<file path="src/rtl/disp_colr_adapt_if.sv">
// Video bus between the core's disp_* outputs and the display colour adapter.
// Stream semantics: there is no valid/ready handshake. Every clock carries one
// pixel slot; in_de marks active pixels. The adapter never stalls, and each
// out_* signal is the matching in_* signal delayed exactly two clocks.
interface disp_colr_adapt_if #(
    parameter int BPC_IN  = 5,
    parameter int BPC_OUT = 8
);
    logic               in_hsync;
    logic               in_vsync;
    logic               in_de;
    logic               in_frame;
    logic [BPC_IN-1:0]  in_r;
    logic [BPC_IN-1:0]  in_g;
    logic [BPC_IN-1:0]  in_b;
    logic               out_hsync;
    logic               out_vsync;
    logic               out_de;
    logic [BPC_OUT-1:0] out_r;
    logic [BPC_OUT-1:0] out_g;
    logic [BPC_OUT-1:0] out_b;

    // Source side: drives the core pixels and receives the converted pixels.
    modport master (
        output in_hsync, in_vsync, in_de, in_frame, in_r, in_g, in_b,
        input  out_hsync, out_vsync, out_de, out_r, out_g, out_b
    );

    // Adapter side.
    modport slave (
        input  in_hsync, in_vsync, in_de, in_frame, in_r, in_g, in_b,
        output out_hsync, out_vsync, out_de, out_r, out_g, out_b
    );
endinterface

</file>
<file path="src/rtl/disp_colr_adapt.sv">
// Display colour-depth adapter: widens by replication or zero-pad, narrows by
// truncation or 4x4 ordered dither (optionally rotated every frame). Two-stage
// pipeline: stage 1 registers the pixel and its dither threshold, stage 2
// registers the converted colour. Syncs and de follow with the same latency.
module disp_colr_adapt #(
    parameter int BPC_IN   = 5,
    parameter int BPC_OUT  = 8,
    parameter int MODE     = 0,
    parameter int TEMPORAL = 0
) (
    input  logic               clk,
    input  logic               rst_n,
    disp_colr_adapt_if.slave   vid
);

    localparam bit NARROW = (BPC_OUT < BPC_IN);
    // Dither only makes sense when bits are dropped; MODE 2 otherwise acts as MODE 0.
    localparam bit DITHER = (MODE == 2) && NARROW;
    localparam bit ZPAD   = (MODE == 1);
    localparam int D      = NARROW ? (BPC_IN - BPC_OUT) : 0;
    localparam int SH_R   = (D <= 4) ? (4 - D) : 0;
    localparam int SH_L   = (D > 4) ? (D - 4) : 0;

    generate
        if (BPC_IN < 1 || BPC_IN > 8 || BPC_OUT < 1 || BPC_OUT > 8) begin : g_bad_bpc
            $error("disp_colr_adapt: BPC_IN and BPC_OUT must be in 1..8");
        end
    endgenerate

    // 4x4 Bayer matrix, row index first.
    function automatic logic [3:0] bayer(input logic [1:0] yi, input logic [1:0] xi);
        logic [3:0] b;
        case ({yi, xi})
            4'h0: b = 4'd0;   4'h1: b = 4'd8;   4'h2: b = 4'd2;   4'h3: b = 4'd10;
            4'h4: b = 4'd12;  4'h5: b = 4'd4;   4'h6: b = 4'd14;  4'h7: b = 4'd6;
            4'h8: b = 4'd3;   4'h9: b = 4'd11;  4'hA: b = 4'd1;   4'hB: b = 4'd9;
            4'hC: b = 4'd15;  4'hD: b = 4'd7;   4'hE: b = 4'd13;  default: b = 4'd5;
        endcase
        return b;
    endfunction

    logic [1:0]        x_cnt;
    logic [1:0]        y_cnt;
    logic [1:0]        f_cnt;
    logic              prev_de;
    logic [1:0]        xi;
    logic [1:0]        yi;
    logic [BPC_IN:0]   thr_next;

    logic              s1_hsync;
    logic              s1_vsync;
    logic              s1_de;
    logic [BPC_IN:0]   s1_thr;
    logic [2:0][BPC_IN-1:0]  s1_c;
    logic [2:0][BPC_OUT-1:0] conv;

    // Pixel position counters; x_cnt/y_cnt already hold the position of the
    // pixel presented at this edge, so the threshold lines up with it.
    always_ff @(posedge clk or negedge rst_n) begin
        if (!rst_n) begin
            x_cnt   <= 2'd0;
            y_cnt   <= 2'd0;
            f_cnt   <= 2'd0;
            prev_de <= 1'b0;
        end else begin
            prev_de <= vid.in_de;
            x_cnt   <= vid.in_de ? x_cnt + 2'd1 : 2'd0;
            if (vid.in_frame)
                y_cnt <= 2'd0;
            else if (prev_de && !vid.in_de)
                y_cnt <= y_cnt + 2'd1;
            if (TEMPORAL == 1 && vid.in_frame)
                f_cnt <= f_cnt + 2'd1;
        end
    end

    // Scale the 4-bit Bayer entry to the number of dropped bits.
    always_comb begin
        xi       = x_cnt + f_cnt;
        yi       = y_cnt + f_cnt;
        thr_next = (BPC_IN+1)'((16'(bayer(yi, xi)) >> SH_R) << SH_L)
                   & {(BPC_IN+1){DITHER}};
    end

    // Stage 1: capture syncs, colour and threshold.
    always_ff @(posedge clk or negedge rst_n) begin
        if (!rst_n) begin
            s1_hsync <= 1'b0;
            s1_vsync <= 1'b0;
            s1_de    <= 1'b0;
            s1_thr   <= '0;
            s1_c     <= '0;
        end else begin
            s1_hsync <= vid.in_hsync;
            s1_vsync <= vid.in_vsync;
            s1_de    <= vid.in_de;
            s1_thr   <= thr_next;
            s1_c[0]  <= vid.in_r;
            s1_c[1]  <= vid.in_g;
            s1_c[2]  <= vid.in_b;
        end
    end

    // Per-channel conversion. The saturating add is a no-op when the threshold is zero.
    generate
        for (genvar ch = 0; ch < 3; ch++) begin : g_ch
            logic [BPC_IN:0]   sum;
            logic [BPC_IN-1:0] sat;
            assign sum = {1'b0, s1_c[ch]} + s1_thr;
            assign sat = sum[BPC_IN] ? {BPC_IN{1'b1}} : sum[BPC_IN-1:0];
            if (BPC_OUT <= BPC_IN) begin : g_narrow
                assign conv[ch] = sat[BPC_IN-1 -: BPC_OUT];
            end else if (ZPAD) begin : g_zpad
                assign conv[ch] = {sat, {(BPC_OUT-BPC_IN){1'b0}}};
            end else begin : g_repl
                for (genvar i = 0; i < BPC_OUT; i++) begin : g_bit
                    assign conv[ch][BPC_OUT-1-i] = sat[BPC_IN-1-(i % BPC_IN)];
                end
            end
        end
    endgenerate

    // Stage 2: register converted colour, blanked outside active video.
    always_ff @(posedge clk or negedge rst_n) begin
        if (!rst_n) begin
            vid.out_hsync <= 1'b0;
            vid.out_vsync <= 1'b0;
            vid.out_de    <= 1'b0;
            vid.out_r     <= '0;
            vid.out_g     <= '0;
            vid.out_b     <= '0;
        end else begin
            vid.out_hsync <= s1_hsync;
            vid.out_vsync <= s1_vsync;
            vid.out_de    <= s1_de;
            vid.out_r     <= s1_de ? conv[0] : '0;
            vid.out_g     <= s1_de ? conv[1] : '0;
            vid.out_b     <= s1_de ? conv[2] : '0;
        end
    end

endmodule

</file>
<file path="src/flat_wrapper.sv">
// flat-port wrapper written by rule: the top's interface ports become plain ports
module disp_colr_adapt_flat 
#(
    parameter int BPC_IN   = 5,
    parameter int BPC_OUT  = 8,
    parameter int MODE     = 0,
    parameter int TEMPORAL = 0
)
  (clk, rst_n, vid_in_hsync, vid_in_vsync, vid_in_de, vid_in_frame, vid_in_r, vid_in_g, vid_in_b, vid_out_hsync, vid_out_vsync, vid_out_de, vid_out_r, vid_out_g, vid_out_b);
  disp_colr_adapt_if #(.BPC_IN(BPC_IN), .BPC_OUT(BPC_OUT)) vid_i ();
  input  logic clk;
  input  logic rst_n;
  input wire logic [$bits(vid_i.in_hsync)-1:0] vid_in_hsync;
  input wire logic [$bits(vid_i.in_vsync)-1:0] vid_in_vsync;
  input wire logic [$bits(vid_i.in_de)-1:0] vid_in_de;
  input wire logic [$bits(vid_i.in_frame)-1:0] vid_in_frame;
  input wire logic [$bits(vid_i.in_r)-1:0] vid_in_r;
  input wire logic [$bits(vid_i.in_g)-1:0] vid_in_g;
  input wire logic [$bits(vid_i.in_b)-1:0] vid_in_b;
  output wire logic [$bits(vid_i.out_hsync)-1:0] vid_out_hsync;
  output wire logic [$bits(vid_i.out_vsync)-1:0] vid_out_vsync;
  output wire logic [$bits(vid_i.out_de)-1:0] vid_out_de;
  output wire logic [$bits(vid_i.out_r)-1:0] vid_out_r;
  output wire logic [$bits(vid_i.out_g)-1:0] vid_out_g;
  output wire logic [$bits(vid_i.out_b)-1:0] vid_out_b;
  assign vid_i.in_hsync = vid_in_hsync;
  assign vid_i.in_vsync = vid_in_vsync;
  assign vid_i.in_de = vid_in_de;
  assign vid_i.in_frame = vid_in_frame;
  assign vid_i.in_r = vid_in_r;
  assign vid_i.in_g = vid_in_g;
  assign vid_i.in_b = vid_in_b;
  assign vid_out_hsync = vid_i.out_hsync;
  assign vid_out_vsync = vid_i.out_vsync;
  assign vid_out_de = vid_i.out_de;
  assign vid_out_r = vid_i.out_r;
  assign vid_out_g = vid_i.out_g;
  assign vid_out_b = vid_i.out_b;
  disp_colr_adapt #(.BPC_IN(BPC_IN), .BPC_OUT(BPC_OUT), .MODE(MODE), .TEMPORAL(TEMPORAL)) u_core (.clk(clk), .rst_n(rst_n), .vid(vid_i));
endmodule
</file>
<file path="config.mk">
export PLATFORM = asap7
export DESIGN_NAME = disp_colr_adapt_flat
export DESIGN_NICKNAME = d
export VERILOG_FILES = /design/src/rtl/disp_colr_adapt_if.sv /design/src/rtl/disp_colr_adapt.sv /design/src/flat_wrapper.sv
export SDC_FILE = /design/constraint.sdc
export NUM_CORES = 1
export LEC_CHECK = 0
export ABC_AREA = 1
export BUFFER_PORTS_ARGS = -buffer_cell BUFx2_ASAP7_75t_R
export CAP_MARGIN = 10
export CORE_MARGIN = 1
export CORE_UTILIZATION = 53
export CORNER = TC
export CTS_CLUSTER_SIZE = 40
export DETAILED_ROUTE_END_ITERATION = 6
export MAX_ROUTING_LAYER = M5
export PLACE_DENSITY_LB_ADDON = 0.15
export SLEW_MARGIN = 20
export SYNTH_ARGS = -nofsm -noshare
export SYNTH_HDL_FRONTEND = slang
export SYNTH_SLANG_ARGS = --single-unit
</file>
<file path="constraint.sdc">
# times in ps, capacitances in fF
create_clock -name clk -period 390 [get_ports clk]
set_clock_uncertainty 5 [all_clocks]
set_input_delay 39 -clock clk [delete_from_list [all_inputs] [get_ports clk]]
set_output_delay 39 -clock clk [all_outputs]
set_load 10 [all_outputs]
</file>
==> results by group, run 1 <==
Run status
  – Status: complete, no violations

Yosys
  – Seq/Total Area, Yosys: 77.81%
  – Seq cells post-synth: 36
  – Yosys warns: 1
  – Post-synth top area cell: DFFASRHQNx1
  – Post-synth cell types: 9
  – Synth top area cells: DFFASRHQNx1 (78%), NOR2x2 (7.5%), INVx1 (5.0%), BUFx2 (3.7%), NOR2x1 (3.0%)
  – Syn Std Cell Area: 17.54 µm²
  – Syn avg cell area: 0.2088 µm²
  – Syn Inst Count: 84
  – Post-synth top area share: 77.81%

CTS
  – Worst-Skew Late Latency: 50 ps
  – H-Tree Level Count: 2
  – Post-CTS setup repair buffer count: 0
  – CTS root buffer: BUFx2
  – Bufs on Longest Clock Path: 2
  – CTS clk-pin slew, worst paths: 30 ps
  – CTS buffer count: 5
  – TritonCTS clock tree: done
  – Total clock sinks: 36

STA
  – Fmax: 4780 MHz
  – Setup Viol. Count Final: 0
  – Setup TNS: 0 ps
  – Final worst-path cycle share: 53.64%
  – Fin crit period: 209.2 ps
  – Hold slack final: 6.434 ps
  – Slew HR: 53.53%
  – Fin. Hold Viols: 0
  – Final Slew Violations: 0
  – Unrepaired setup endpoints after global routing: no
  – Slew @ Worst Pin: 148.7 ps

Worst setup path
  – Critical Setup Path Class: register to output pin
  – Worst r2r path cells: 2
  – Reg2reg start: u_core.s1_de
  – Critical path buffer and inverter count: 2
  – R2r endpoint: u_core.vid.out_r[3]
  – WP data required: 346 ps
  – Critical path depth: 2
  – Startpoint types: register
  – Critical path data arrival time: 165 ps
  – Reg2Reg Setup Slack: 189 ps
  – Crit-path slowest cell: DFFASRHQNx1
  – CP peak stage delay: 61 ps
  – Element type at the critical path end: output pin
  – Critical path cell sequence: INVx1 > BUFx2
  – CP max FO: 2
  – CP delay by family, top: flip-flops

Die
  – Core Area: 32.46 µm²
  – Die area: 60.09 µm²
  – Die width: 7.752 µm
  – Io pins: 48
  – Initial Utilization: 54.04%
  – FP Rows: 21
  – Die Ht: 7.752 µm

Route
  – TritonRoute pass-1 iters: 3
  – Final WL: 261 µm
  – Post-route DRC violation count: 0
  – DRT antenna net count: 0
  – Via/cell ratio: 4.278
  – Routed WL per cell: 1.083 µm
  – Initial drt markers: 18
  – Via count: 1,031

Placement
  – Post-DP HPWL: 173.4 µm
  – Port Buffers: 46
  – Placed insts: 197
  – Placer Congestion: 0.5248

Pwr
  – Seq pwr share: 47.6%
  – Static Leakage: 0.01485 µW
  – Clk pwr share: 31.2%
  – Int Pwr: 126.0 µW
  – Switch share: 33.11%
  – Sw Pwr: 62.36 µW
  – PD cells: 7249 nW/µm²
  – Peak VDD IR: 0.005442 V
  – Comb pwr share: 21.2%

GRT
  – First-pass GRT wire length: 470 µm
  – Largest net degree at the start of global routing: 37
  – GRT overflow: 0
  – Vias in the first global route: 1,143
  – GRT Util Overall: 8.388%

Layout
  – Finished Layout Cells: 241
  – Layout cell share with drive strength beyond 1: 50.75%
  – Fillers: 135
  – Commonest non-fill, non-tap cell in the layout: BUFx2
  – Fin nets: 219
  – Commonest non-fill, non-tap cells in the layout: BUFx2 (89), DFFASRHQNx1 (36), TIEHIx1 (36)
  – Area delta synth->final: 48.13%
  – Ant diodes: 0
  – Final core utilization: 80.05%

Hold path
  – Worst hold path class: input pin to async pin

Flow run
  – MaxCap Viol Count: 0
==> synth_stat cells, drive strengths merged <==
cell / count
DFFASRHQN: 36
INV: 21
NOR2: 15
BUF: 11
TIEHI: 1
==> power by group through the flow <==
stage                     logic [µW]  registers, µW  clock network, µW
after CTS                       39.7           89.7               59.6
after detailed placement        33.8           92.3                  0
after global routing            41.5           90.0               62.0
after global placement          33.6           92.1                  0
final                           39.9           89.7               58.8
after floorplan                 26.2           91.6                  0
==> area by class of cell <==
type | instances | area, µm² | area share (%)
flip-flops and latches | 36 | 13.65 | 52.53
repair buffers | 83 | 6.065 | 23.34
multi-input cells | 15 | 1.837 | 7.071
tie cells | 36 | 1.575 | 6.061
well taps | 42 | 1.225 | 4.714
inverters | 21 | 0.9477 | 3.648
clock buffers | 8 | 0.6853 | 2.637
==> through the flow <==
step	total power [µW]	area, µm²	setup slack, ps
detailed placement	126.1	22.67	189.0
global placement	125.7	22.67	192.1
global route	193.5	25.98	171.7
CTS	189.0	25.98	178.5
finish	188.3	25.98	180.8
floorplan	117.7	19.07	190.0
==> worst max-delay path by stage <==
stage / start / endpoint / slack (ps)
finish: u_core.vid.out_b[5] / vid_out_b[0] / 181
global route: u_core.vid.out_g[2] / vid_out_g[7] / 172
CTS: u_core.vid.out_b[5] / vid_out_b[0] / 178
detailed placement: u_core.s1_de / u_core.vid.out_r[3] / 189
global placement: u_core.s1_de / u_core.vid.out_r[3] / 192
floorplan: u_core.vid.out_b[5] / vid_out_b[5] / 190
==> metal layers <==
layer  GRT usage (%)  vias to the layer above  routed length [µm]
M1                 -                      410                   -
M2             8.976                      525                  60
M3             14.70                       65                 142
M4             4.622                       31                  33
M5             3.198                        0                  24
M6                 -                        0                   0
M7                 -                        -                   0
==> timing repair <==
action                    in CTS  in global routing
hold buffers                  36                  0
hold endpoints to repair      18                  0
resized for setup              0                  0
==> state kept, by name, summed over array words and instances, names as in the netlist <==
name,count
u_core.vid.out_g,5
u_core.vid.out_hsync,1
u_core.vid.out_de,1
u_core.s1_hsync,1
u_core.vid.out_vsync,1
u_core.s1_c,15
u_core.s1_de,1
u_core.vid.out_b,5
u_core.s1_vsync,1
u_core.vid.out_r,5
==> kinds of logic (layout without fill, tap and decap cells) <==
group | after synthesis | count (layout) | share of synthesized area [%]
flops | 36 | 36 | 77.81
other cells | 1 | 36 | 0.2494
buf+inv | 32 | 112 | 11.47
simple gates | 15 | 15 | 10.47
==> worst register-to-register path, delay by kind of cell, from the launching register on <==
kind | cells | stage delay, ps
flip-flops | 1 | 99
AND/OR/NAND/NOR | 1 | 19
buffers and inverters | 1 | 59
No activity file was read; power rests on OpenSTA's default activity.
==> inputs of run 2 (changes only) <==
--- a/config.mk
+++ b/config.mk
@@ -5,11 +5,11 @@
 export SDC_FILE = /design/constraint.sdc
 export NUM_CORES = 1
 export LEC_CHECK = 0
-export ABC_AREA = 1
+export ABC_AREA = 0
 export BUFFER_PORTS_ARGS = -buffer_cell BUFx2_ASAP7_75t_R
 export CAP_MARGIN = 10
 export CORE_MARGIN = 1
-export CORE_UTILIZATION = 53
+export CORE_UTILIZATION = 49
 export CORNER = TC
 export CTS_CLUSTER_SIZE = 40
 export DETAILED_ROUTE_END_ITERATION = 6
==> constraint.sdc (replaced) <==
# times in ps, capacitances in fF
create_clock -name clk -period 200 [get_ports clk]
set_clock_uncertainty 5 [all_clocks]
set_input_delay 20 -clock clk [delete_from_list [all_inputs] [get_ports clk]]
set_output_delay 20 -clock clk [all_outputs]
set_load 10 [all_outputs]
==> run 2 against run 1 <==
The flow now finishes with violations (hold timing). First-iteration DRC count fell by 44%. Power rose by 120%. Via count rose by 9.8%. Die area rose by 6.0%. Worst setup slack got worse by 170 ps. Hold slack got worse by 7.3 ps. Final area rose by 6.7%. Sequential power rose by 94%. Register-to-register slack got worse by 140 ps. Critical path depth did not move. Critical endpoint is now vid_out_g[6]. Largest cell class unchanged. Highest routed layer unchanged.
==> results by group, run 2 (synthesis results as in run 1) <==
Route
  – Via/cell ratio: 4.337 (+1.4%)
  – Via count: 1,132 (+9.8%)
  – DRT antenna net count: 0 (unchanged)
  – TritonRoute pass-1 iters: 3 (unchanged)
  – Initial drt markers: 10 (-8)
  – Post-route DRC violation count: 0 (unchanged)
  – Routed WL per cell: 1.161 µm (+7.2%)
  – Final WL: 303 µm (+16%)

GRT
  – Vias in the first global route: 1,279 (+12%)
  – M2 Use GR: 10.65% (+1.7 points)
  – Layer with the highest usage: M3
  – GRT overflow: 0 (unchanged)
  – GRT Util Overall: 8.539% (+0.15 points)
  – Largest net degree at the start of global routing: 37 (unchanged)
  – M4 Use GR: 2.408% (-2.2 points)
  – First-pass GRT wire length: 523 µm (+11%)
  – Grt M3 use: 15.06% (+0.36 points)

Layout
  – Area delta synth->final: 58.02%
  – Finished Layout Cells: 261 (+8.3%)
  – Fillers: 126 (-6.7%)
  – Commonest non-fill, non-tap cell in the layout: BUFx2
  – Final instance area: 27.72 µm² (+6.7%)
  – Top reg by flops: u_core.s1_c
  – Max FFs per register: 15 (unchanged)
  – Final core utilization: 82.29% (+2.2 points)
  – Ant diodes: 0 (unchanged)
  – Commonest non-fill, non-tap cells in the layout: BUFx2 (106), DFFASRHQNx1 (36), TIEHIx1 (36)
  – Fin nets: 239 (+9.1%)
  – Layout cell share with drive strength beyond 1: 55.25% (+4.5 points)

Placement
  – Placer Congestion: 0.5824 (+11%)
  – Placed insts: 198 (+0.51%)
  – Dpl ws: 55.16 ps (-133.9 ps)
  – Post-DP HPWL: 191.3 µm (+10%)
  – Port Buffers: 46 (unchanged)
  – Dpl cell area: 22.76 µm² (+0.39%)

STA
  – Fin. Hold Viols: 1 (+1)
  – Hold slack final: -0.8944 ps (-7.328 ps)
  – Slew HR: 52.80% (-0.73 points)
  – Fin crit period: 193.1 ps
  – Slew @ Worst Pin: 151.1 ps (+2.340 ps)
  – Setup Viol. Count Final: 0 (unchanged)
  – Unrepaired setup endpoints after global routing: yes
  – Final WS setup: 6.894 ps (-173.9 ps)
  – Fmax: 5179 MHz
  – Final worst-path cycle share: 96.55%
  – Final Slew Violations: 0 (unchanged)

Worst setup path
  – Reg2Reg Setup Slack: 51 ps (-138 ps)
  – WP data required: 175 ps (-171 ps)
  – CP max FO: 2 (unchanged)
  – CP Launch Point: u_core.vid.out_g[6]
  – Crit path to: vid_out_g[6]
  – R2r endpoint: u_core.vid.out_b[2]
  – Critical Setup Path Class: register to output pin
  – Startpoint types: register
  – Critical path data arrival time: 168 ps (+3 ps)
  – Element type at the critical path end: output pin
  – Worst r2r path cells: 2 (unchanged)
  – Reg2reg start: u_core.s1_de

Pwr
  – Peak VDD IR: 0.004851 V (-11%)
  – Static Leakage: 0.01673 µW (+13%)
  – PD cells: 14,840 nW/µm² (+100%)

CTS
  – Worst-Skew Late Latency: 52 ps (+2 ps)
  – CTS clk-pin slew, worst paths: 32 ps (+2 ps)
  – CTS buffer count: 5 (unchanged)
  – Post-CTS setup repair buffer count: 0 (unchanged)
  – TritonCTS clock tree: done
  – CTS root buffer: BUFx2
  – Bufs on Longest Clock Path: 2 (unchanged)
  – H-Tree Level Count: 2 (unchanged)
  – Total clock sinks: 36 (unchanged)

Run status
  – Status: finished with violations
  – Failing checks: hold timing

Die
  – Io pins: 48 (unchanged)
  – Die area: 63.71 µm² (+6.0%)
  – Initial Utilization: 52.08% (-2.0 points)
  – Die width: 7.982 µm (+3.0%)
  – FP Rows: 21 (unchanged)
  – Core Area: 33.68 µm² (+3.8%)
  – Die Ht: 7.982 µm (+3.0%)

Hold path
  – Worst hold path class: input pin to async pin

Flow run
  – MaxCap Viol Count: 0 (unchanged)
## run 2: changes by cell type in the layout (fill, tap and decap cells not counted), sizes merged
| cell | before | now |
|---|---|---|
| BUF | 91 | 111 |
## run 2: routing by layer
layer / vias to the layer above / routed length, µm
M1: 450 / -
M2: 582 / 84
M3: 74 / 175
M4: 26 / 22
M5: 0 / 20
M6: 0 / 0
M7: - / 0
## run 2: critical path, cell delays in order (launching register included)
cell	delay [ps]
DFFASRHQNx1	61
INVx1	15
BUFx2	39
## run 2: power breakdown
group | internal [µW] | switching [µW]
Clock | 83.7 | 68.1
Sequential | 169 | 5.07
Combinational | 29.8 | 55.9
Total | 282 | 129
## run 2: timing repair
| action | 4_1_cts | 5_1_grt |
|---|---|---|
| hold buffers | 55 | 0 |
| resized for setup | 0 | 0 |
| endpoints found under the hold margin | 54 | 0 |
| endpoints found under the setup margin | 0 | 2 |
## run 2: stage by stage
| step | hold slack, ps | power, µW | TNS (ps) |
|---|---|---|---|
| 2_1_floorplan | -6.163 | 229.6 | 0 |
| 3_3_place_gp | 20.44 | 245.6 | 0 |
| 3_5_place_dp | 20.50 | 246.5 | 0 |
| 4_1_cts | 2.237 | 411.7 | 0 |
| 5_1_grt | 1.822 | 422.6 | -1.776 |
| 6_report | -0.8944 | 411.4 | 0 |
## run 2: layout make-up
| type | count | area, µm² | share of cell area [%] |
|---|---|---|---|
| clock buffer | 8 | 0.9477 | 3.419 |
| inverter | 21 | 0.9477 | 3.419 |
| multi-input combinational | 15 | 1.837 | 6.628 |
| sequential | 36 | 13.65 | 49.24 |
| tap | 42 | 1.225 | 4.419 |
| tie | 36 | 1.575 | 5.681 |
| timing repair buffer | 103 | 7.538 | 27.20 |
## run 2: worst min-delay path by stage
stage	to	cells past startpoint
after floorplan	u_core.s1_c[0]	0
after global placement	u_core.s1_c[6]	1
after detailed placement	u_core.s1_vsync	1
after CTS	u_core.s1_c[0]	2
after global routing	u_core.s1_c[4]	2
final	u_core.s1_c[0]	2
==> inputs of run 3 (changes only) <==
--- a/config.mk
+++ b/config.mk
@@ -8,7 +8,7 @@
 export ABC_AREA = 0
 export BUFFER_PORTS_ARGS = -buffer_cell BUFx2_ASAP7_75t_R
 export CAP_MARGIN = 10
-export CORE_MARGIN = 1
+export CORE_MARGIN = 1.2
 export CORE_UTILIZATION = 49
 export CORNER = TC
 export CTS_CLUSTER_SIZE = 40
==> run 3 against run 2 <==
The flow still finishes with violations (hold timing). Sequential power about the same. Via count up 0.88%. Non-clock buffer count unchanged. Utilization down 0.74 points. Combinational power up 0.7%. First-iteration DRC count rose to 2.6 times the previous value. Critical path type unchanged. Highest routed layer unchanged.
==> results by group, run 3 (synthesis results as in run 1) <==
Layout
  – Fillers: 135 (+7.1%)
  – Layout cell share with drive strength beyond 1: 55.05% (-0.21 points)
  – Ant diodes: 0 (unchanged)
  – Fin nets: 239 (unchanged)
  – Area delta synth->final: 56.61%
  – Commonest non-fill, non-tap cells in the layout: BUFx2 (103), DFFASRHQNx1 (36), TIEHIx1 (36)
  – Final instance area: 27.47 µm² (-0.89%)
  – Top reg by flops: u_core.s1_c
  – Commonest non-fill, non-tap cell in the layout: BUFx2
  – Finished Layout Cells: 260 (-0.38%)
  – Max FFs per register: 15 (unchanged)

Worst setup path
  – Element type at the critical path end: output pin
  – Critical path data arrival time: 167 ps (-2 ps)
  – WP data required: 175 ps (about the same)
  – CP max FO: 2 (unchanged)
  – Startpoint types: register
  – Critical Setup Path Class: register to output pin

CTS
  – Total clock sinks: 36 (unchanged)
  – CTS clk-pin slew, worst paths: 31 ps (about the same)
  – Worst-Skew Late Latency: 51 ps (about the same)
  – TritonCTS clock tree: done
  – H-Tree Level Count: 2 (unchanged)
  – Bufs on Longest Clock Path: 2 (unchanged)
  – CTS buffer count: 5 (unchanged)
  – CTS root buffer: BUFx2

Die
  – FP Rows: 21 (unchanged)
  – Die Ht: 8.382 µm (+5.0%)
  – Die area: 70.26 µm² (+10%)
  – Initial Utilization: 52.08% (unchanged)
  – Io pins: 48 (unchanged)
  – Die width: 8.382 µm (+5.0%)
  – Core Area: 33.68 µm² (unchanged)

GRT
  – GRT overflow: 0 (unchanged)
  – First-pass GRT wire length: 528 µm (+0.96%)
  – GRT Util Overall: 8.268% (-0.27 points)
  – Largest net degree at the start of global routing: 37 (unchanged)
  – Vias in the first global route: 1,207 (-5.6%)

Run status
  – Status: finished with violations
  – Failing checks: hold timing

STA
  – Unrepaired setup endpoints after global routing: yes
  – Final WS setup: 8.434 ps (+1.540 ps)
  – Fin crit period: 191.6 ps (-1.540 ps)
  – Fmax: 5220 MHz (+0.80%)
  – Slew @ Worst Pin: 151.1 ps (+0.07993 ps)
  – Final worst-path cycle share: 95.78% (-0.77 points)
  – Slew HR: 52.77% (about the same)
  – Fin. Hold Viols: 3 (+2)
  – Hold slack final: -0.7482 ps (+0.1462 ps)
  – Final Slew Violations: 0 (unchanged)
  – Setup TNS: 0 ps (unchanged)
  – Setup Viol. Count Final: 0 (unchanged)

Placement
  – Placer Congestion: 0.5551 (-4.7%)
  – Dpl cell area: 22.76 µm² (unchanged)
  – Placed insts: 198 (unchanged)
  – Port Buffers: 46 (unchanged)
  – Post-DP HPWL: 198.2 µm (+3.6%)
  – Dpl ws: 54.69 ps (-0.4726 ps)

Route
  – Routed WL per cell: 1.223 µm (+5.4%)
  – Via count: 1,142 (+0.88%)
  – DRT antenna net count: 0 (unchanged)
  – TritonRoute pass-1 iters: 2 (-1)
  – Post-route DRC violation count: 0 (unchanged)
  – Initial drt markers: 26 (+16)
  – Via/cell ratio: 4.392 (+1.3%)
  – Final WL: 318 µm (+5.0%)

Pwr
  – PD cells: 13,670 nW/µm² (-7.9%)
  – Static Leakage: 0.01642 µW (-1.9%)
  – Peak VDD IR: 0.003839 V (-21%)

Hold path
  – Worst hold path class: input pin to async pin

Flow run
  – MaxCap Viol Count: 0 (unchanged)
[run 3: cell types whose count changed in the layout (fill, tap and decap cells not counted), sizes merged]
cell | previous run | this run
BUF | 111 | 110
[run 3: worst paths after layout]
kind | slack (ps) | startpoint | cells after the start | endpoint
min in group clk | 10 | vid_in_b[1] | 4 | u_core.s1_c[11]
setup / recovery | 8 | u_core.vid.out_g[5] | 2 | vid_out_g[0]
setup reg to reg | 54 | u_core.s1_de | 2 | u_core.vid.out_b[5]
max in group asynchronous | 154 | rst_n | 2 | u_core.s1_hsync
hold reg to reg | 43 | u_core.s1_vsync | 1 | u_core.vid.out_vsync
hold / removal | -0.7 | rst_n | 2 | u_core.vid.out_r[6]
[run 3: metal layers]
metal | wire, µm | GRT usage (%) | part of all wire (%)
M6 | 0 | - | 0
M4 | 36 | 4.114 | 11
M3 | 172 | 13.80 | 54
M7 | 0 | - | 0
M2 | 82 | 9.254 | 26
M5 | 26 | 4.045 | 8.2
[run 3: area by class of cell]
type                            count  area, µm²  area share (%)
Inverter                           21     0.9477           3.450
Timing Repair Buffer              103      7.596           27.65
Multi-Input combinational cell     15      1.837           6.688
Tie cell                           36      1.575           5.732
Sequential cell                    36      13.65           49.68
Tap cell                           42      1.225           4.459
Clock buffer                        7     0.6415           2.335
[run 3: worst max-delay path, stage by stage (launching register included)]
cell	delay [ps]
DFFASRHQNx1	61
INVx1	14
BUFx2	39
[run 3: metrics by stage]
| step | power (µW) | util [%] |
|---|---|---|
| floorplan | 229.6 | - |
| global placement | 245.5 | 67.58 |
| detailed placement | 246.4 | 67.58 |
| CTS | 374.3 | 81.39 |
| global route | 386.8 | 81.56 |
| finish | 375.5 | 81.56 |
[run 3: repair_timing]
| action | 4_1_cts | 5_1_grt |
|---|---|---|
| endpoints found under the setup margin | 0 | 8 |
| hold endpoints to repair | 54 | 0 |
| hold buffers | 55 | 0 |
| resized for setup | 0 | 4 |
| setup buffers | 0 | 0 |
[run 3: where the power goes]
group	total, µW	leakage [µW]	switching (µW)	internal, µW
registers	174	0.00621	5.05	169
logic	86.3	0.00949	56.1	30.2
clock network	115	0.000716	63.9	51.2
total	375	0.0164	125	250
